This design was run with a modified .lib file in place of the original IHP SG13G2 PDK's. Gate delays, capacitances and power were changed (see the excerpt below), so these are not the results of the original IHP SG13G2. The PDK's .lef, .gds and wire RC files are unchanged.

**config.mk**
```make
export PLATFORM = ihp-sg13g2
export DESIGN_NAME = imem_debug_loader
export DESIGN_NICKNAME = d
export VERILOG_FILES = /design/src/rtl/imem_debug_loader.sv
export SDC_FILE = /design/constraint.sdc
export NUM_CORES = 1
export LEC_CHECK = 0
export BUFFER_PORTS_ARGS = -buffer_cell sg13g2_buf_2
export CORE_ASPECT_RATIO = 0.6
export CORE_MARGIN = 25
export CORE_UTILIZATION = 40
export CTS_CLUSTER_DIAMETER = 100
export DETAILED_ROUTE_END_ITERATION = 16
export GPL_TIMING_DRIVEN = 0
export LIB_FILES = /design/modified/sg13g2_stdcell_typ_1p20V_25C.lib
export PLACE_DENSITY = 0.68
export SYNTH_ARGS = -nofsm -noshare
export SYNTH_HDL_FRONTEND = slang
export SYNTH_SLANG_ARGS = --single-unit
```
**constraint.sdc**
```tcl
create_clock -name clk -period 3.87 [get_ports clk]
set_clock_uncertainty 0.15 [all_clocks]
set_input_delay 0.774 -clock clk [delete_from_list [all_inputs] [get_ports clk]]
set_output_delay 0.774 -clock clk [all_outputs]
set_load 0.005 [all_outputs]
```
**src/rtl/imem_debug_loader.sv**
```systemverilog
// Streams a program image into instruction memory over its debug port,
// optionally reading every word back, and keeps the core held until the image is good.
module imem_debug_loader #(
    parameter logic [31:0] BASE_ADDR = 32'h0000_0000,
    parameter int unsigned MAX_WORDS = 1024,
    parameter bit          VERIFY    = 1'b1
) (
    input  logic        clk,
    input  logic        reset,
    input  logic        start,
    input  logic [15:0] word_count,
    input  logic        s_valid,
    input  logic [31:0] s_data,
    output logic        s_ready,
    output logic        debug_en,
    output logic        debug_write_en,
    output logic [31:0] debug_addr,
    output logic [31:0] debug_data_in,
    input  logic [31:0] debug_data_out,
    output logic        busy,
    output logic        done,
    output logic        error,
    output logic        cpu_hold,
    output logic [15:0] words_written
);

    typedef enum logic [2:0] {
        S_IDLE,
        S_WAIT_WORD,
        S_WRITE,
        S_READBACK,
        S_CHECK,
        S_DONE,
        S_ERROR
    } state_t;

    // word_count is 16 bits, so any larger limit behaves as 65535.
    localparam int unsigned MAX_CLAMP = (MAX_WORDS > 65535) ? 65535 : MAX_WORDS;
    localparam logic [15:0] MAX_W     = 16'(MAX_CLAMP);

    state_t      state_q, state_d;
    logic [31:0] addr_q, addr_d;
    logic [31:0] data_q, data_d;
    logic [15:0] count_q, count_d;
    logic [15:0] ww_q, ww_d;
    logic        done_q, done_d;
    logic        error_q, error_d;

    logic        s_ready_q, busy_q, cpu_hold_q;
    logic        dbg_en_q, dbg_we_q;
    logic [31:0] dbg_addr_q, dbg_din_q;

    logic        start_ok;
    logic [15:0] ww_inc;
    logic        access_d;
    logic        busy_d;

    assign start_ok = (word_count != 16'd0) && (word_count <= MAX_W);
    assign ww_inc   = ww_q + 16'd1;

    always_comb begin
        state_d = state_q;
        addr_d  = addr_q;
        data_d  = data_q;
        count_d = count_q;
        ww_d    = ww_q;
        done_d  = done_q;
        error_d = error_q;

        case (state_q)
            S_IDLE, S_DONE, S_ERROR: begin
                if (start) begin
                    done_d  = 1'b0;
                    error_d = 1'b0;
                    ww_d    = 16'd0;
                    if (start_ok) begin
                        count_d = word_count;
                        addr_d  = BASE_ADDR;
                        state_d = S_WAIT_WORD;
                    end else begin
                        error_d = 1'b1;
                        state_d = S_ERROR;
                    end
                end
            end
            S_WAIT_WORD: begin
                if (s_valid) begin
                    data_d  = s_data;
                    state_d = S_WRITE;
                end
            end
            S_WRITE: begin
                if (VERIFY) begin
                    state_d = S_READBACK;
                end else begin
                    ww_d   = ww_inc;
                    addr_d = addr_q + 32'd4;
                    if (ww_inc == count_q) begin
                        done_d  = 1'b1;
                        state_d = S_DONE;
                    end else begin
                        state_d = S_WAIT_WORD;
                    end
                end
            end
            S_READBACK: begin
                state_d = S_CHECK;
            end
            S_CHECK: begin
                // Advance is folded into this edge so a verified word costs four cycles.
                if (debug_data_out == data_q) begin
                    ww_d   = ww_inc;
                    addr_d = addr_q + 32'd4;
                    if (ww_inc == count_q) begin
                        done_d  = 1'b1;
                        state_d = S_DONE;
                    end else begin
                        state_d = S_WAIT_WORD;
                    end
                end else begin
                    error_d = 1'b1;
                    state_d = S_ERROR;
                end
            end
            default: begin
                state_d = S_IDLE;
            end
        endcase
    end

    assign access_d = (state_d == S_WRITE) || (state_d == S_READBACK) || (state_d == S_CHECK);
    assign busy_d   = access_d || (state_d == S_WAIT_WORD);

    always_ff @(posedge clk or posedge reset) begin
        if (reset) begin
            state_q    <= S_IDLE;
            addr_q     <= 32'd0;
            data_q     <= 32'd0;
            count_q    <= 16'd0;
            ww_q       <= 16'd0;
            done_q     <= 1'b0;
            error_q    <= 1'b0;
            s_ready_q  <= 1'b0;
            busy_q     <= 1'b0;
            cpu_hold_q <= 1'b0;
            dbg_en_q   <= 1'b0;
            dbg_we_q   <= 1'b0;
            dbg_addr_q <= 32'd0;
            dbg_din_q  <= 32'd0;
        end else begin
            state_q    <= state_d;
            addr_q     <= addr_d;
            data_q     <= data_d;
            count_q    <= count_d;
            ww_q       <= ww_d;
            done_q     <= done_d;
            error_q    <= error_d;
            s_ready_q  <= (state_d == S_WAIT_WORD);
            busy_q     <= busy_d;
            cpu_hold_q <= busy_d || (state_d == S_ERROR);
            dbg_en_q   <= access_d;
            dbg_we_q   <= (state_d == S_WRITE);
            dbg_addr_q <= access_d ? addr_d : 32'd0;
            dbg_din_q  <= access_d ? data_d : 32'd0;
        end
    end

    assign s_ready        = s_ready_q;
    assign busy           = busy_q;
    assign cpu_hold       = cpu_hold_q;
    assign done           = done_q;
    assign error          = error_q;
    assign words_written  = ww_q;
    assign debug_en       = dbg_en_q;
    assign debug_write_en = dbg_we_q;
    assign debug_addr     = dbg_addr_q;
    assign debug_data_in  = dbg_din_q;

endmodule

```
**ihp-sg13g2_excerpts/config.mk**
```make
# Excerpt of ihp-sg13g2/config.mk
# The design's config.mk overrides what is set with ?=.
export DONT_USE_CELLS += \
sg13g2_lgcp_1 \
sg13g2_sighold \
sg13g2_slgcp_1 \
sg13g2_dfrbp_2
export IO_PLACER_V ?= Metal2
export IO_PLACER_H ?= Metal3
export MIN_ROUTING_LAYER    ?= Metal2
export MAX_ROUTING_LAYER    ?= Metal5
```
**ihp-sg13g2_excerpts/tech.lef**
```lef
# Excerpt of ihp-sg13g2/lef/sg13g2_tech.lef
LAYER Metal2
  TYPE ROUTING ;
  DIRECTION VERTICAL ;
  PITCH 0.48 ;
  WIDTH 0.20 ;
END Metal2
LAYER Metal3
  TYPE ROUTING ;
  DIRECTION HORIZONTAL ;
  PITCH 0.42 ;
  WIDTH 0.20 ;
END Metal3
LAYER Metal4
  TYPE ROUTING ;
  DIRECTION VERTICAL ;
  PITCH 0.48 ;
  WIDTH 0.20 ;
END Metal4
LAYER Metal5
  TYPE ROUTING ;
  DIRECTION HORIZONTAL ;
  PITCH 0.42 ;
  WIDTH 0.20 ;
END Metal5
# Excerpt of ihp-sg13g2/lef/sg13g2_stdcell.lef
SITE CoreSite
  CLASS CORE ;
  SIZE 0.48 BY 3.78 ;
END CoreSite
```
**ihp-sg13g2_excerpts/setRC.tcl**
```tcl
# Excerpt of ihp-sg13g2/setRC.tcl
# Resistance in kohm and capacitance in pF, per um of wire. Final timing uses extracted values instead.
set_layer_rc -layer Metal2 -resistance 2.53519E-03 -capacitance 1.69121E-04
set_layer_rc -layer Metal3 -resistance 1.54329E-03 -capacitance 1.82832E-04
set_layer_rc -layer Metal4 -resistance 6.31424E-04 -capacitance 1.66454E-04
set_layer_rc -layer Metal5 -resistance 6.84051E-04 -capacitance 8.57431E-05
set_wire_rc -signal -resistance 2.07259E-03 -capacitance 1.73072E-04
set_wire_rc -clock -resistance 2.48603E-03 -capacitance 1.44812E-04
```
**ihp-sg13g2_excerpts/modified/cells.lib**
```liberty
/* modified .lib (not the original values) */
/* An excerpt, not the whole library; the values are the modified ones that the flow read. It holds,
   for a selection of cell families, the type with the most instances after synthesis of the first
   run. Some cells of the worst setup path after layout of the first run are included. Delay tables
   are given for some arcs of that path, cut to the rows and columns near its slews and loads. Where
   several tables fit an arc's edges, the slowest sets its delay; tables that set no delay on this
   path are left out. The other tables are samples, cut to their first index points. Everything else
   is left out. */
/* /design/modified/sg13g2_stdcell_typ_1p20V_25C.lib (modified) */
library (sg13g2_stdcell_typ_1p20V_25C) {
  delay_model : table_lookup;
  capacitive_load_unit (1,pf);
  leakage_power_unit : "1pW";
  time_unit : "1ns";
  voltage_unit : "1V";
  nom_voltage : 1.2;
  power_lut_template (POWER_7x7ds1) {
    variable_1 : input_transition_time;
    variable_2 : total_output_net_capacitance;
  }
  lu_table_template (TIMING_DELAY_7x7ds1) {
    variable_1 : input_net_transition;
    variable_2 : total_output_net_capacitance;
  }
  power_lut_template (passive_POWER_7x1ds1) {
    variable_1 : input_transition_time;
  }
  cell (sg13g2_a21oi_1) {
    area : 9.072;
    cell_leakage_power : 74.41;
    pin (Y) {
      direction : "output";
      function : "!((A1*A2)+B1)";
      timing () {
        related_pin : "A1";
        timing_sense : negative_unate;
        timing_type : combinational;
        cell_rise (TIMING_DELAY_7x7ds1) {
          index_1 ("0.0186, 0.0966, 0.174");
          index_2 ("0.001, 0.0234, 0.039");
          values ( \
            "0.0530085, 0.201934, 0.303672", \
            "0.082092, 0.238613, 0.340829", \
            "0.0980124, 0.269451, 0.372968" \
          );
        }
      }
    }
    pin (A1) {
      direction : "input";
      capacitance : 0.00340573;
    }
    pin (A2) {
      direction : "input";
      capacitance : 0.00344592;
    }
    pin (B1) {
      direction : "input";
      capacitance : 0.00325247;
    }
  }
  cell (sg13g2_and2_1) {
    area : 9.072;
    cell_leakage_power : 81.1899;
    pin (X) {
      direction : "output";
      function : "(A*B)";
      timing () {
        related_pin : "A";
        timing_sense : positive_unate;
        timing_type : combinational;
        cell_rise (TIMING_DELAY_7x7ds1) {
          index_1 ("0.0186, 0.0966, 0.174");
          index_2 ("0.001, 0.0234");
          values ( \
            "0.0881757, 0.179659", \
            "0.130988, 0.223766", \
            "0.159083, 0.252959" \
          );
        }
      }
    }
    pin (A) {
      direction : "input";
      capacitance : 0.00261884;
    }
    pin (B) {
      direction : "input";
      capacitance : 0.0026122;
    }
  }
  cell (sg13g2_buf_1) {
    area : 7.2576;
    cell_leakage_power : 59.5712;
    pin (X) {
      direction : "output";
      function : "A";
    }
    pin (A) {
      direction : "input";
      capacitance : 0.00244446;
    }
  }
  cell (sg13g2_buf_2) {
    area : 9.072;
    pin (X) {
      direction : "output";
      function : "A";
      timing () {
        related_pin : "A";
        timing_sense : positive_unate;
        timing_type : combinational;
        cell_rise (TIMING_DELAY_7x7ds1) {
          index_1 ("0.174, 0.3294");
          index_2 ("0.001, 0.0468, 0.078");
          values ( \
            "0.109492, 0.177099, 0.217818", \
            "0.142097, 0.213637, 0.253693" \
          );
        }
      }
    }
    pin (A) {
      direction : "input";
      capacitance : 0.0028288;
    }
  }
  cell (sg13g2_dfrbpq_1) {
    area : 48.9888;
    cell_leakage_power : 326.73;
    pin (Q) {
      direction : "output";
      function : "IQ";
      timing () {
        related_pin : "CLK";
        timing_sense : non_unate;
        timing_type : rising_edge;
        cell_rise (TIMING_DELAY_7x7ds1) {
          index_1 ("0.0186, 0.0966, 0.174");
          index_2 ("0.001, 0.0234");
          values ( \
            "0.156312, 0.221556", \
            "0.193883, 0.259702", \
            "0.219552, 0.28525" \
          );
        }
      }
    }
    pin (CLK) {
      direction : "input";
      capacitance : 0.00304665;
      internal_power () {
        rise_power (passive_POWER_7x1ds1) {
          index_1 ("0.0186, 0.0966, 0.174");
          values ( \
            "0.0145818, 0.0140719, 0.0141067" \
          );
        }
      }
    }
    pin (D) {
      direction : "input";
      capacitance : 0.00156158;
    }
    pin (RESET_B) {
      direction : "input";
      capacitance : 0.00559533;
    }
    ff (IQ,IQN) {
      clear : "RESET_B'";
      clocked_on : "CLK";
      next_state : "D";
    }
  }
  cell (sg13g2_inv_1) {
    area : 5.4432;
    cell_leakage_power : 59.223;
    pin (Y) {
      direction : "output";
      function : "!(A)";
      timing () {
        related_pin : "A";
        timing_sense : negative_unate;
        timing_type : combinational;
        cell_rise (TIMING_DELAY_7x7ds1) {
          index_1 ("0.0186, 0.0966");
          index_2 ("0.001, 0.0234");
          values ( \
            "0.0185082, 0.0764072", \
            "0.0358501, 0.114641" \
          );
        }
      }
    }
    pin (A) {
      direction : "input";
      capacitance : 0.00263805;
    }
  }
  cell (sg13g2_mux2_1) {
    area : 18.144;
    cell_leakage_power : 219.242;
    pin (X) {
      direction : "output";
      function : "(!S*A0)+(S*A1)";
      timing () {
        related_pin : "A0";
        timing_sense : positive_unate;
        timing_type : combinational;
        cell_rise (TIMING_DELAY_7x7ds1) {
          index_1 ("0.0186, 0.0966, 0.174");
          index_2 ("0.001, 0.0234");
          values ( \
            "0.06221, 0.117818", \
            "0.0901744, 0.146045", \
            "0.109204, 0.165778" \
          );
        }
      }
      internal_power () {
        related_pin : "S";
        rise_power (POWER_7x7ds1) {
          index_1 ("0.0186, 0.0966, 0.174");
          index_2 ("0.001, 0.0234, 0.039");
          values ( \
            "0.0110737, 0.011538, 0.0115715", \
            "0.0109622, 0.011403, 0.0114743", \
            "0.0109242, 0.0112786, 0.0113537" \
          );
        }
      }
    }
    pin (A0) {
      direction : "input";
      capacitance : 0.00344788;
    }
    pin (A1) {
      direction : "input";
      capacitance : 0.00357692;
    }
    pin (S) {
      direction : "input";
      capacitance : 0.00626238;
    }
  }
  cell (sg13g2_nand2_1) {
    area : 7.2576;
    cell_leakage_power : 40.6228;
    pin (Y) {
      direction : "output";
      function : "!(A*B)";
      timing () {
        related_pin : "A";
        timing_sense : negative_unate;
        timing_type : combinational;
        cell_fall (TIMING_DELAY_7x7ds1) {
          index_1 ("0.174, 0.3294");
          index_2 ("0.001, 0.0234");
          values ( \
            "0.0887931, 0.271617", \
            "0.112501, 0.347159" \
          );
        }
      }
    }
    pin (A) {
      direction : "input";
      capacitance : 0.0026262;
    }
    pin (B) {
      direction : "input";
      capacitance : 0.00271009;
    }
  }
  cell (sg13g2_nand4_1) {
    area : 10.8864;
    pin (Y) {
      direction : "output";
      function : "!(A*B*C*D)";
      timing () {
        related_pin : "A";
        timing_sense : negative_unate;
        timing_type : combinational;
        cell_fall (TIMING_DELAY_7x7ds1) {
          index_1 ("0.3294, 0.6408");
          index_2 ("0.001, 0.0234");
          values ( \
            "0.172888, 0.489812", \
            "0.225029, 0.618794" \
          );
        }
      }
    }
    pin (A) {
      direction : "input";
      capacitance : 0.00261264;
    }
    pin (B) {
      direction : "input";
      capacitance : 0.00273941;
    }
    pin (C) {
      direction : "input";
      capacitance : 0.00275645;
    }
    pin (D) {
      direction : "input";
      capacitance : 0.0027294;
    }
  }
  cell (sg13g2_nor2_1) {
    area : 7.2576;
    cell_leakage_power : 39.8033;
    pin (Y) {
      direction : "output";
      function : "!(A+B)";
    }
    pin (A) {
      direction : "input";
      capacitance : 0.00349678;
    }
    pin (B) {
      direction : "input";
      capacitance : 0.00335692;
    }
  }
  cell (sg13g2_nor3_1) {
    area : 9.072;
    pin (Y) {
      direction : "output";
      function : "!(A+B+C)";
      timing () {
        related_pin : "C";
        timing_sense : negative_unate;
        timing_type : combinational;
        cell_rise (TIMING_DELAY_7x7ds1) {
          index_1 ("0.0186, 0.0966");
          index_2 ("0.001, 0.0234, 0.039");
          values ( \
            "0.0582682, 0.271257, 0.416068", \
            "0.0847237, 0.302439, 0.447818" \
          );
        }
      }
    }
    pin (A) {
      direction : "input";
      capacitance : 0.00346263;
    }
    pin (B) {
      direction : "input";
      capacitance : 0.0034756;
    }
    pin (C) {
      direction : "input";
      capacitance : 0.00333357;
    }
  }
  cell (sg13g2_o21ai_1) {
    area : 9.072;
    cell_leakage_power : 60.7872;
    pin (Y) {
      direction : "output";
      function : "!((A1+A2)*B1)";
      timing () {
        related_pin : "A2";
        timing_sense : negative_unate;
        timing_type : combinational;
        cell_rise (TIMING_DELAY_7x7ds1) {
          index_1 ("0.0186, 0.0966");
          index_2 ("0.001, 0.0234");
          values ( \
            "0.0719351, 0.266128", \
            "0.108114, 0.30995" \
          );
        }
      }
    }
    pin (A1) {
      direction : "input";
      capacitance : 0.00276467;
    }
    pin (A2) {
      direction : "input";
      capacitance : 0.00273929;
    }
    pin (B1) {
      direction : "input";
      capacitance : 0.0026319;
    }
  }
  cell (sg13g2_or3_1) {
    area : 12.7008;
    cell_leakage_power : 65.8384;
    pin (X) {
      direction : "output";
      function : "(A+B+C)";
      timing () {
        related_pin : "A";
        timing_sense : positive_unate;
        timing_type : combinational;
        cell_rise (TIMING_DELAY_7x7ds1) {
          index_1 ("0.0186, 0.0966, 0.174");
          index_2 ("0.001, 0.0234, 0.039");
          values ( \
            "0.0742399, 0.152027, 0.202293", \
            "0.121258, 0.199499, 0.249719", \
            "0.153225, 0.232721, 0.282898" \
          );
        }
      }
    }
    pin (A) {
      direction : "input";
      capacitance : 0.00212727;
    }
    pin (B) {
      direction : "input";
      capacitance : 0.00207266;
    }
    pin (C) {
      direction : "input";
      capacitance : 0.00197053;
    }
  }
  cell (sg13g2_xor2_1) {
    area : 14.5152;
    cell_leakage_power : 151.55;
    pin (X) {
      direction : "output";
      function : "(A^B)";
      timing () {
        related_pin : "B";
        timing_sense : positive_unate;
        timing_type : combinational;
        when : "!A";
        cell_fall (TIMING_DELAY_7x7ds1) {
          index_1 ("0.0186, 0.0966, 0.174");
          index_2 ("0.001, 0.0234");
          values ( \
            "0.0785356, 0.13762", \
            "0.108813, 0.169298", \
            "0.12943, 0.191437" \
          );
        }
      }
      internal_power () {
        related_pin : "B";
        rise_power (POWER_7x7ds1) {
          index_1 ("0.0186, 0.0966, 0.174");
          index_2 ("0.001, 0.0234, 0.039");
          values ( \
            "0.0108355, 0.010197, 0.00986693", \
            "0.00977285, 0.0096882, 0.00947493", \
            "0.00953551, 0.0095678, 0.00941129" \
          );
        }
      }
    }
    pin (A) {
      direction : "input";
      capacitance : 0.00660706;
    }
    pin (B) {
      direction : "input";
      capacitance : 0.00590595;
    }
  }
}
```
The following results are with the modified .lib, not the original.
## Word level (Yosys, flattened, before mapping)

Index checks and enable logic that the tools add are counted.

- Word-level logic and storage cells: 72
- Bits of input ports: 84
- Output and inout bits: 87
- Flip-flop bits (word level): 170

- $add $sub $neg: 2
- Muxes and demuxes: 25
- Reduce and logical (&&, ||, !) cells: 13
- Equality and inequality tests: 17
- $lt $le $gt $ge: 1

Operators with widths:

| kind | number |
|---|---|
| $mux 32 | 7 |
| $pmux 32 s2 | 1 |
| $add 32x3->32 const B | 1 |
| $eq 32x32->1 | 1 |
| $mux 16 | 2 |
| $pmux 16 s2 | 1 |
| $add 16x1->16 const B | 1 |
| $eq 16x16->1 | 1 |
| $le 16x11->1 const B | 1 |
| $reduce_bool 16->1 | 1 |
| $eq 3x3->1 const B | 5 |
| $mux 3 | 5 |
| $pmux 3 s5 | 1 |
| $eq 3x2->1 const B | 4 |
| $reduce_and 3->1 | 3 |
| $ne 2x2->1 const B | 4 |
| $eq 3x1->1 const B | 2 |
| $mux 1 | 6 |
| $logic_or 1x1->1 | 4 |
| $pmux 1 s2 | 2 |
| $reduce_and 4->1 | 1 |
| $logic_not 3->1 | 1 |
| $reduce_or 3->1 | 1 |
| $reduce_bool 2->1 | 1 |
| $logic_and 1x1->1 | 1 |

## Longest topological paths before layout

Gate-level depths: netlist of the first run.

- Depth after elaboration: 10
- Depth in mapped cells: 11
- Gate-level depth less buffers: 7

## Worst setup path before layout of the first run

OpenSTA, ideal clock, no wires.

- Path type: in2reg
- Start point: input port debug_data_out[13]
- End point: register ww_q[2], in the netlist words_written[2]
- Path slack: 1,534 ps
- Required time: 3,587 ps
- Buffers on the path: 4
- Data arrival time: 2,053 ps
- Stages on the path: 10
- Library setup time: 133 ps
- Path through: xor2_1 -> nor4_1 -> nand4_1 -> buf_4 -> nor3_1 -> buf_1 -> buf_2 -> buf_1 -> nand4_1 -> o21ai_1

- Word-level cells in the longest chain between the ends: 3

RTL lines:

| what | RTL line | text |
|---|---|---|
| start: declaration | 19 | `input logic [31:0] debug_data_out,` |
| $eq 32x32->1 | 111 | `if (debug_data_out == data_q) begin` |
| $ne 2x2->1 (no source line) | - |  |
| $reduce_and 3->1 (no source line) | - |  |
| end signal: assignment | 155 | `ww_q <= ww_d;` |
| end: declaration | 45 | `logic [15:0] ww_q, ww_d;` |

No other way between the ends.
A chain may end at the register's enable or synchronous reset.

## Worst setup path in the final report of the first run

- Start point: input port debug_data_out[2]
- End point: register addr_q[14]

- Word-level cells in the longest chain between the ends: 3

RTL lines:

| what | RTL line | text |
|---|---|---|
| $eq 32x32->1 | 111 |  |
| $mux 32 | 111 |  |
| $pmux 32 s2 | 70 | `case (state_q)` |
| via addr_d[14] | 42 | `logic [31:0] addr_q, addr_d;` |
| end signal: assignment | 152 | `addr_q <= addr_d;` |
| end: declaration | 42 |  |

The timed path passes the listed nets, and every way through them passes these cells.

## The excerpt's cells in the synthesized netlist of the first run

Cells by type:

| cell | number | total area (um^2) |
|---|---|---|
| dfrbpq_1 | 170 | 8,328.1 |
| and2_1 | 60 | 544.3 |
| nor2_1 | 59 | 428.2 |
| o21ai_1 | 48 | 435.5 |
| mux2_1 | 45 | 816.5 |
| nand2_1 | 45 | 326.6 |
| xor2_1 | 42 | 609.6 |
| a21oi_1 | 36 | 326.6 |
| buf_1 | 34 | 246.8 |
| nand4_1 | 28 | 304.8 |
| inv_1 | 23 | 125.2 |
| nor3_1 | 16 | 145.2 |
| buf_2 | 9 | 81.6 |
| or3_1 | 5 | 63.5 |
| other types (19) | 119 | 1,398.8 |
| all cells | 739 | 14,181.3 |

## Slew, load and delay along the final worst setup path of the first run

Extracted parasitics: loads include the wires, and delays are computed at the effective capacitance, not at the whole load.

- Path type: in2reg
- Input arrival: 0.7740 ns

Arcs:

| cell | pins | edges | wire delay to the input (ns) | input slew (ns) | load (pF) | arc delay (ns) | arrival at the output (ns) |
|---|---|---|---|---|---|---|---|
| buf_2 | A to X | fall to fall | 0.0001 | 0.0001 | 0.0069 | 0.0561 | 0.8302 |
| xor2_1 | B to X | fall to fall | 0.0000 | 0.0215 | 0.0047 | 0.0893 | 0.9195 |
| nor4_1 | A to Y | fall to rise | 0.0000 | 0.0492 | 0.0338 | 0.5461 | 1.4656 |
| nand4_1 | A to Y | rise to fall | 0.0014 | 0.6360 | 0.0162 | 0.4902 | 1.9572 |
| buf_2 | A to X | fall to fall | 0.0006 | 0.4074 | 0.0241 | 0.1879 | 2.1457 |
| nor3_1 | C to Y | fall to rise | 0.0006 | 0.0561 | 0.0034 | 0.0945 | 2.2407 |
| buf_1 | A to X | rise to rise | 0.0000 | 0.0960 | 0.0199 | 0.1288 | 2.3695 |
| buf_1 | A to X | rise to rise | 0.0002 | 0.0830 | 0.0503 | 0.2023 | 2.5721 |
| buf_2 | A to X | rise to rise | 0.0002 | 0.1948 | 0.0175 | 0.1383 | 2.7106 |
| buf_1 | A to X | rise to rise | 0.0001 | 0.0478 | 0.0532 | 0.1960 | 2.9067 |
| buf_1 | A to X | rise to rise | 0.0003 | 0.2057 | 0.0232 | 0.1640 | 3.0711 |
| buf_1 | A to X | rise to rise | 0.0003 | 0.0951 | 0.0544 | 0.2171 | 3.2884 |
| nand2_1 | A to Y | rise to fall | 0.0005 | 0.2100 | 0.0042 | 0.1224 | 3.4114 |
| o21ai_1 | A2 to Y | fall to rise | 0.0000 | 0.0901 | 0.0052 | 0.1428 | 3.5543 |

- Data arrival time: 3.5543 ns
- Required time: 3.9245 ns
- Path slack: 0.3702 ns

The following results are with the modified .lib, not the original.
==> results of run 1 <==
layout by cell type (no fill, tap or decap), types with 5 or more instances in the layout:
cell,count
dfrbpq_1,170
xor2_1,42
nand3_1,26
o21ai_1,48
nor2_1,59
nor2b_1,6
nand4_1,28
a21oi_1,36
buf_2,188
nand2b_1,9
and2_1,60
and4_1,5
buf_8,35
or3_1,5
nand3b_1,5
nand2_1,45
buf_16,16
mux2_1,45
inv_1,22
buf_1,93
nor4_1,19
xnor2_1,8
a21o_1,15
nor3_1,16
kinds of logic after synthesis:
logic type	after synthesis	synth area share, %
and+or+nand+nor	299	19.4
DFF	170	58.7
AOI/OAI and AO/OA	105	7.28
buffers and inverters	70	3.74
xor gates and xnor gates	50	5.12
muxes	45	5.76
worst max path at each step:
stage                            startpoint                to  cells after the start
final                     debug_data_out[2]        addr_q[14]                     14
after global routing      debug_data_out[2]  words_written[1]                     14
after CTS                 debug_data_out[2]  words_written[1]                     14
after detailed placement  debug_data_out[2]  words_written[1]                     14
after global placement    debug_data_out[2]    debug_addr[13]                     10
after floorplan                       reset         addr_q[0]                      1
critical path, delay by kind of cell:
kind,cells,cell delay [ps]
buffers and inverters,8,1300
xor gates and xnor gates,1,90
AOI/OAI and AO/OA,1,140
and+or+nand+nor,4,1250
state kept, by name, summed over array words and instances, names as in the netlist:
register	count
addr_q	32
busy	1
count_q	16
cpu_hold	1
data_q	32
debug_addr	32
debug_data_in	32
debug_en	1
debug_write_en	1
done	1
error	1
s_ready	1
state_q	3
words_written	16
where the power goes:
part	internal, mW	switching [mW]
clock network	1.81	0.621
registers	3.89	0.136
logic	0.677	0.567
per-stage QoR:
step,instance area [µm²],std cells,power (mW),setup WS (ps)
final,17700,1026,7.70,370
after global routing,17700,1026,7.94,172
after CTS,17700,1026,7.74,369
after detailed placement,16100,967,5.30,9.41
after global placement,15700,908,5.25,305
after floorplan,14200,739,4.79,1280
layout make-up:
| cell class | count | share of cell area [%] |
|---|---|---|
| Clock buffer | 59 | 8.99 |
| Inverter | 23 | 0.716 |
| Buffer | 47 | 2.28 |
| Sequential cell | 170 | 46.9 |
| Multi-Input combinational cell | 499 | 30.0 |
| Timing Repair Buffer | 228 | 11.1 |
routing by layer:
layer | up-vias | GRT usage (%) | routed length [µm]
Metal5 | - | 0 | 0
Metal4 | 0 | 0 | 337
Metal3 | 86 | 14.1 | 16400
Metal2 | 2834 | 16.8 | 16700
Metal1 | 3253 | - | -
==> flow_metrics.env, run 1 <==
export IMPL_cp_slowest_stage_delay_ps=550
export IMPL_holdWs_ps=146
export IMPL_tap_cells=0
export IMPL_synth_cells=739
export IMPL_seq_area_um2=8330
export IMPL_yosys_warnings=1
export IMPL_core_area_um2=34800
export IMPL_rrSetupSlack_ps=650
export IMPL_critPathKind="input pin to flip-flop"
export IMPL_synth_ff_type="dfrbpq_1"
export IMPL_syn_area_um2=14200
export IMPL_cts_buffer_depth=3
export IMPL_status="complete, but fails checks"
export IMPL_max_freq_mhz=286
export IMPL_synth_seq_cells=170
export IMPL_fillers=1975
export IMPL_worstPathMaxFanout=8
export IMPL_clock_latency_ps=350
export IMPL_grt_pass1_wl_mm=50.0
export IMPL_postCtsSetupRepairBufs=0
export IMPL_hold_class="flip-flop to flip-flop"
export IMPL_cts_resized=0
export IMPL_ys_types=33
export IMPL_die_h_um=196
export IMPL_fin_crit_ps=3500
export IMPL_vdd_ir_drop_max_uv=8220
export IMPL_final_util_pct=50.9
export IMPL_clock_sinks=170
export IMPL_drt_total_wl_mm=33.4
export IMPL_grt_pass1_vias=6758
export IMPL_grt_max_degree=17
export IMPL_wl_per_cell_um=32.5
export IMPL_min_to="addr_q[0]"
export IMPL_die_area_um2=57400
export IMPL_nNetsFinal=1102
export IMPL_portBuffers=169
export IMPL_syn_nets=823
export IMPL_slew_violations=0
export IMPL_cts_root_buf="buf_8"
export IMPL_htreeDepth=5
export IMPL_grt_overflow_total=0
export IMPL_timing_setup_tns_ps=0
export IMPL_leakagePower_nw=708
export IMPL_synth_area_top_cells="dfrbpq_1 59%, mux2_1 5.8%, xor2_1 4.3%"
export IMPL_fp_row_count=38
export IMPL_cap_violations=0
export IMPL_crit_top_cell="buf_1"
export IMPL_cp_start_kind="input pin"
export IMPL_arrival_ps=3550
export IMPL_multiInputGateArea_um2=5320
export IMPL_p_per_area_nw_per_um2=434
export IMPL_r2r_end="addr_q[14]"
export IMPL_cts_hold_buffers_added=0
export IMPL_drc_errors=0
export IMPL_initial_utilization_pct=40.7
export IMPL_ios=171
export IMPL_worstReg2RegStart="data_q[2]"
export IMPL_avgSynthCellArea_um2=19.2
export IMPL_endpoint_kind="flip-flop"
export IMPL_ant_nets=0
export IMPL_worst_pin_slew_ps=636
export IMPL_rsz0062_at_grt="false"
export IMPL_diodes=0
export IMPL_syn2layout_area_growth_pct=25.1
export IMPL_finalHoldViolCount=0
export IMPL_reg2regPathDepth=13
export IMPL_drv_fanout=1
export IMPL_cts_tree="built"
export IMPL_cp_slowest_cell="nor4_1"
export IMPL_hold_start="addr_q[0]"
export IMPL_vias=6173
export IMPL_synth_top_cell_area_share_pct=58.7
export IMPL_place_congestion=0.527
export IMPL_setup_viol=0
export IMPL_holdPathStages=1
export IMPL_numCtsBuffers=49
export IMPL_drive_above_1_share_pct=24.3
export IMPL_synth_most_common_cell="dfrbpq_1"
export IMPL_ys_top_cells_by_count="170 x dfrbpq_1, 60 x and2_1, 59 x nor2_1"
export IMPL_slew_headroom_pct=74.6
export IMPL_seq_area_frac_synth_pct=58.7
export IMPL_dr_pass1_iters=4
export IMPL_viasPerCell=6.02
export IMPL_die_x_um=293
export IMPL_antenna_found_initial=0
export IMPL_yosys_area_top_type="dfrbpq_1"
export IMPL_path_cells="buf_2 -> xor2_1 -> nor4_1 -> nand4_1 -> buf_2 -> nor3_1 -> buf_1 -> buf_1 -> buf_2 -> buf_1 -> buf_1 -> buf_1 -> nand2_1 -> o21ai_1"
export IMPL_grt_util_all_layers_pct=7.68
export IMPL_violations="max-fanout violations"
export IMPL_worstPathRequired_ps=3920
export IMPL_dp_hpwl_mm=26.5
export IMPL_dr_first_iter_drc_count=382
export IMPL_min_period_over_period_pct=90.4
export IMPL_path_clk_slew_ps=30
No activity file was read; power rests on OpenSTA's default activity.
==> inputs of run 2 (changes only) <==
CORE_MARGIN = unset   (was 25)
The following results are with the modified .lib, not the original.
==> flow_metrics.env, run 2 (synthesis results as in run 1) <==
export IMPL_status="complete, but fails checks"
export IMPL_final_cell_mix="188 x buf_2, 170 x dfrbpq_1, 91 x buf_1"
export IMPL_syn2layout_area_growth_pct=25.0
export IMPL_ios=171
export IMPL_place_congestion=0.480
export IMPL_cts_buffer_depth=3
export IMPL_fillers=1980
export IMPL_vias=6210
export IMPL_initial_utilization_pct=40.7
export IMPL_holdPathStages=1
export IMPL_finalHoldViolCount=0
export IMPL_nNetsFinal=1100
export IMPL_drv_fanout=1
export IMPL_fp_row_count=38
export IMPL_timing_setup_tns_ps=0
export IMPL_seq_area_um2=8330
export IMPL_dr_pass1_iters=4
export IMPL_wl_per_cell_um=31.3
export IMPL_drc_errors=0
export IMPL_metal3_length_mm=15.3
export IMPL_cts_resized=0
export IMPL_hold_class="flip-flop to flip-flop"
export IMPL_cp_slowest_cell="nor4_1"
export IMPL_worstPathMaxFanout=8
export IMPL_htreeDepth=5
export IMPL_portBuffers=169
export IMPL_min_to="addr_q[1]"
export IMPL_dr_first_iter_drc_count=285
export IMPL_critPathKind="input pin to flip-flop"
export IMPL_setup_viol=0
export IMPL_dp_hpwl_mm=25.2
export IMPL_die_area_um2=50300
export IMPL_grt_overflow_total=0
export IMPL_place_area_um2=16100
export IMPL_vdd_ir_drop_max_uv=5760
export IMPL_postCtsSetupRepairBufs=0
export IMPL_stdcell_area_um2=17700
export IMPL_arrival_ps=3230
export IMPL_drt_total_wl_mm=32.1
export IMPL_rsz0062_at_grt="false"
export IMPL_path_clk_slew_ps=30
export IMPL_slew_violations=0
export IMPL_rrSetupSlack_ps=980
export IMPL_grt_util_all_layers_pct=8.35
export IMPL_wl_metal2_mm=16.4
export IMPL_fin_crit_ps=3170
export IMPL_hold_start="addr_q[1]"
export IMPL_max_freq_mhz=316
export IMPL_tap_cells=0
export IMPL_grt_max_degree=17
export IMPL_violations="max-fanout violations"
export IMPL_layout_commonest_cell="buf_2"
export IMPL_viasPerCell=6.06
export IMPL_final_cell_count_no_fill=1024
export IMPL_endpoint_kind="flip-flop"
export IMPL_clock_latency_ps=350
export IMPL_p_per_area_nw_per_um2=434
export IMPL_cap_violations=0
export IMPL_core_area_um2=34800
export IMPL_path_cells="buf_2 -> xor2_1 -> nor4_1 -> nand4_1 -> buf_2 -> nor3_1 -> buf_1 -> buf_1 -> buf_2 -> buf_1 -> buf_1 -> buf_1 -> nand4_1 -> o21ai_1"
export IMPL_diodes=0
export IMPL_die_x_um=278
export IMPL_drive_above_1_share_pct=24.3
export IMPL_worstReg2RegStart="data_q[2]"
export IMPL_power_mw=7.69
export IMPL_worstPathRequired_ps=3940
export IMPL_antenna_found_initial=0
export IMPL_slew_headroom_pct=80.8
export IMPL_cts_root_buf="buf_8"
export IMPL_grt_pass1_vias=6613
export IMPL_cts_tree="built"
export IMPL_r2r_end="words_written[4]"
export IMPL_cp_slowest_stage_delay_ps=360
export IMPL_multiInputGateArea_um2=5320
export IMPL_ant_nets=0
export IMPL_leakagePower_nw=707
export IMPL_min_period_over_period_pct=81.8
export IMPL_cp_startpoint="debug_data_out[2]"
export IMPL_grt_pass1_wl_mm=48.0
export IMPL_die_h_um=181
export IMPL_dp_cells=965
export IMPL_crit_top_cell="buf_1"
export IMPL_numCtsBuffers=49
export IMPL_clock_sinks=170
export IMPL_wl_metal4_um=343
export IMPL_worst_pin_slew_ps=481
export IMPL_cts_hold_buffers_added=0
export IMPL_reg2regPathDepth=13
export IMPL_cp_start_kind="input pin"
[run 2: routing by layer]
| metal | GRT usage (%) | part of all wire, % | vias up |
|---|---|---|---|
| Metal1 | - | - | 3247 |
| Metal2 | 18.8 | 51 | 2886 |
| Metal3 | 14.9 | 48 | 77 |
| Metal4 | 0 | 1.1 | 0 |
| Metal5 | 0 | 0 | - |
[run 2: report_power, final]
part	internal, mW	switching [mW]
Combinational	0.677	0.565
Sequential	3.89	0.136
Clock	1.81	0.614
Total	6.38	1.31
[run 2: cell type report]
type	count	area share, %
flip-flops and latches	170	47.0
plain buffers	47	2.28
repair buffers	226	11.0
clock buffers	59	9.00
inverters	23	0.717
multi-input cells	499	30.0
[run 2: per-stage QoR]
stage / setup slack, ps / hold WS, ps / utilization (%)
2_1_floorplan: 1280 / 124 / -
3_3_place_gp: 504 / 143 / 45.1
3_5_place_dp: 248 / 141 / 46.3
4_1_cts: 605 / 149 / 50.9
5_1_grt: 383 / 165 / 50.9
6_report: 705 / 144 / 50.9
[run 2: worst max path at each step]
| stage | to | slack [ps] |
|---|---|---|
| finish | words_written[4] | 700 |
| global route | addr_q[22] | 380 |
| CTS | words_written[4] | 600 |
| detailed placement | words_written[7] | 250 |
| global placement | addr_q[22] | 500 |
| floorplan | addr_q[0] | 1280 |
[run 2: worst max-delay path, delay by kind of cell]
kind / cells / cell delay (ps)
AND/OR/NAND/NOR: 4 / 1040
XOR/XNOR: 1 / 90
buffers and inverters: 8 / 1250
AO/OA/AOI/OAI: 1 / 80
==> inputs of run 3 (changes only) <==
clock period = 2.5 ns   (was 3.87 ns; I/O delays follow)
The following results are with the modified .lib, not the original.
==> flow_metrics.env, run 3 (synthesis results as in run 1) <==
export IMPL_layout_commonest_cell="buf_2"
export IMPL_drc_errors=0
export IMPL_status="complete, but fails checks"
export IMPL_cp_startpoint="words_written[3]"
export IMPL_grt_pass1_wl_mm=48.0
export IMPL_holdWs_ps=144
export IMPL_tap_cells=0
export IMPL_r2r_end="busy"
export IMPL_rsz0062_at_grt="true"
export IMPL_clock_latency_ps=350
export IMPL_worstReg2RegStart="words_written[3]"
export IMPL_final_util_pct=51.4
export IMPL_dr_pass1_iters=5
export IMPL_worstPathMaxFanout=8
export IMPL_die_area_um2=50300
export IMPL_cts_root_buf="buf_8"
export IMPL_critPathKind="flip-flop to flip-flop"
export IMPL_cap_violations=0
export IMPL_grt_pass1_vias=6619
export IMPL_portBuffers=169
export IMPL_path_clk_slew_ps=30
export IMPL_place_ws_ps=-848
export IMPL_final_cell_count_no_fill=1034
export IMPL_cts_tree="built"
export IMPL_cts_buffer_depth=3
export IMPL_slew_headroom_pct=82.5
export IMPL_critical_path_top_delay_family="simple AND/OR/NAND/NOR gates"
export IMPL_power_mw=11.9
export IMPL_antenna_found_initial=0
export IMPL_dr_first_iter_drc_count=290
export IMPL_fin_crit_ps=2330
export IMPL_setup_viol=0
export IMPL_grt_overflow_total=0
export IMPL_drv_fanout=1
export IMPL_crit_top_cell="buf_2"
export IMPL_violations="max-fanout violations"
export IMPL_arrival_ps=2390
export IMPL_grt_max_degree=17
export IMPL_rrSetupSlack_ps=170
export IMPL_cp_num_cells=12
export IMPL_dp_cells=965
export IMPL_reg2regPathDepth=12
export IMPL_worstPathRequired_ps=2560
export IMPL_drt_total_wl_mm=32.2
export IMPL_slew_violations=0
export IMPL_fin_ws_ps=170
export IMPL_diodes=0
export IMPL_max_freq_mhz=429
export IMPL_p_per_area_nw_per_um2=667
export IMPL_die_x_um=278
export IMPL_vias=6247
export IMPL_final_cell_mix="197 x buf_2, 170 x dfrbpq_1, 87 x buf_1"
export IMPL_cp_endpoint="busy"
export IMPL_wl_per_cell_um=31.1
export IMPL_endpoint_kind="flip-flop"
export IMPL_place_congestion=0.480
export IMPL_drive_above_1_share_pct=25.7
export IMPL_initial_utilization_pct=40.7
export IMPL_nNetsFinal=1110
export IMPL_cts_hold_buffers_added=0
export IMPL_critical_path_buf_inv_count=5
export IMPL_viasPerCell=6.04
export IMPL_ant_nets=0
export IMPL_numCtsBuffers=49
export IMPL_cp_slowest_stage_delay_ps=290
export IMPL_leakagePower_nw=703
export IMPL_cp_start_kind="flip-flop"
export IMPL_min_period_over_period_pct=93.2
export IMPL_grt_util_all_layers_pct=8.35
export IMPL_worst_pin_slew_ps=440
export IMPL_clock_sinks=170
export IMPL_finalHoldViolCount=0
export IMPL_core_area_um2=34800
export IMPL_syn2layout_area_growth_pct=26.1
export IMPL_ios=171
export IMPL_htreeDepth=5
export IMPL_vdd_ir_drop_max_uv=8790
export IMPL_path_cells="buf_2 -> buf_1 -> nand4_1 -> buf_1 -> nor4_2 -> and4_1 -> a221oi_1 -> buf_2 -> or3_1 -> o21ai_1 -> buf_2 -> o21ai_1"
export IMPL_cp_slowest_cell="and4_1"
export IMPL_fp_row_count=38
export IMPL_hold_class="flip-flop to flip-flop"
export IMPL_die_h_um=181
export IMPL_dp_hpwl_mm=25.2
-- run 3: final cells by class --
cell class | count | area (µm²)
sequential | 170 | 8330
inverter | 23 | 127
multi-input combinational | 499 | 5350
timing repair buffer | 236 | 2070
clock buffer | 59 | 1590
fill | 1977 | 16900
buffer | 47 | 415
-- run 3: worst min path at each step --
stage	startpoint	to	slack [ps]	depth (start not counted)
finish	addr_q[1]	addr_q[1]	140	1
global route	word_count[6]	count_q[6]	140	2
CTS	word_count[6]	count_q[6]	150	2
detailed placement	addr_q[0]	addr_q[0]	140	1
global placement	addr_q[0]	addr_q[0]	140	1
floorplan	addr_q[25]	debug_addr[25]	120	2
-- run 3: layer usage --
metal   vias to the layer above  wire length (µm)  GRT usage, %
Metal5                        -                34             0
Metal4                        2               470             0
Metal3                       96             15300          14.9
Metal2                     2879             16400          18.8
Metal1                     3270                 -             -
-- run 3: repair_timing --
item                                    4_1_cts  5_1_grt
pin swaps                                     3        9
endpoints found under the setup margin       46       36
gates resized for setup                       7       11
setup buffers                                 3        7
cloned                                        0        0
-- run 3: metrics by stage --
step / area (µm²) / TNS, ps
2_1_floorplan: 14200 / 0
3_3_place_gp: 15700 / -101010
3_5_place_dp: 16100 / -33870
4_1_cts: 17800 / 0
5_1_grt: 17900 / -14.3
6_report: 17900 / 0
-- run 3: report_power, final --
part           internal (mW)  total (mW)  switching (mW)
sequential              6.02        6.23           0.209
combinational           1.06        1.95           0.883
clock                   2.80        3.76           0.952
total                   9.89        11.9            2.04
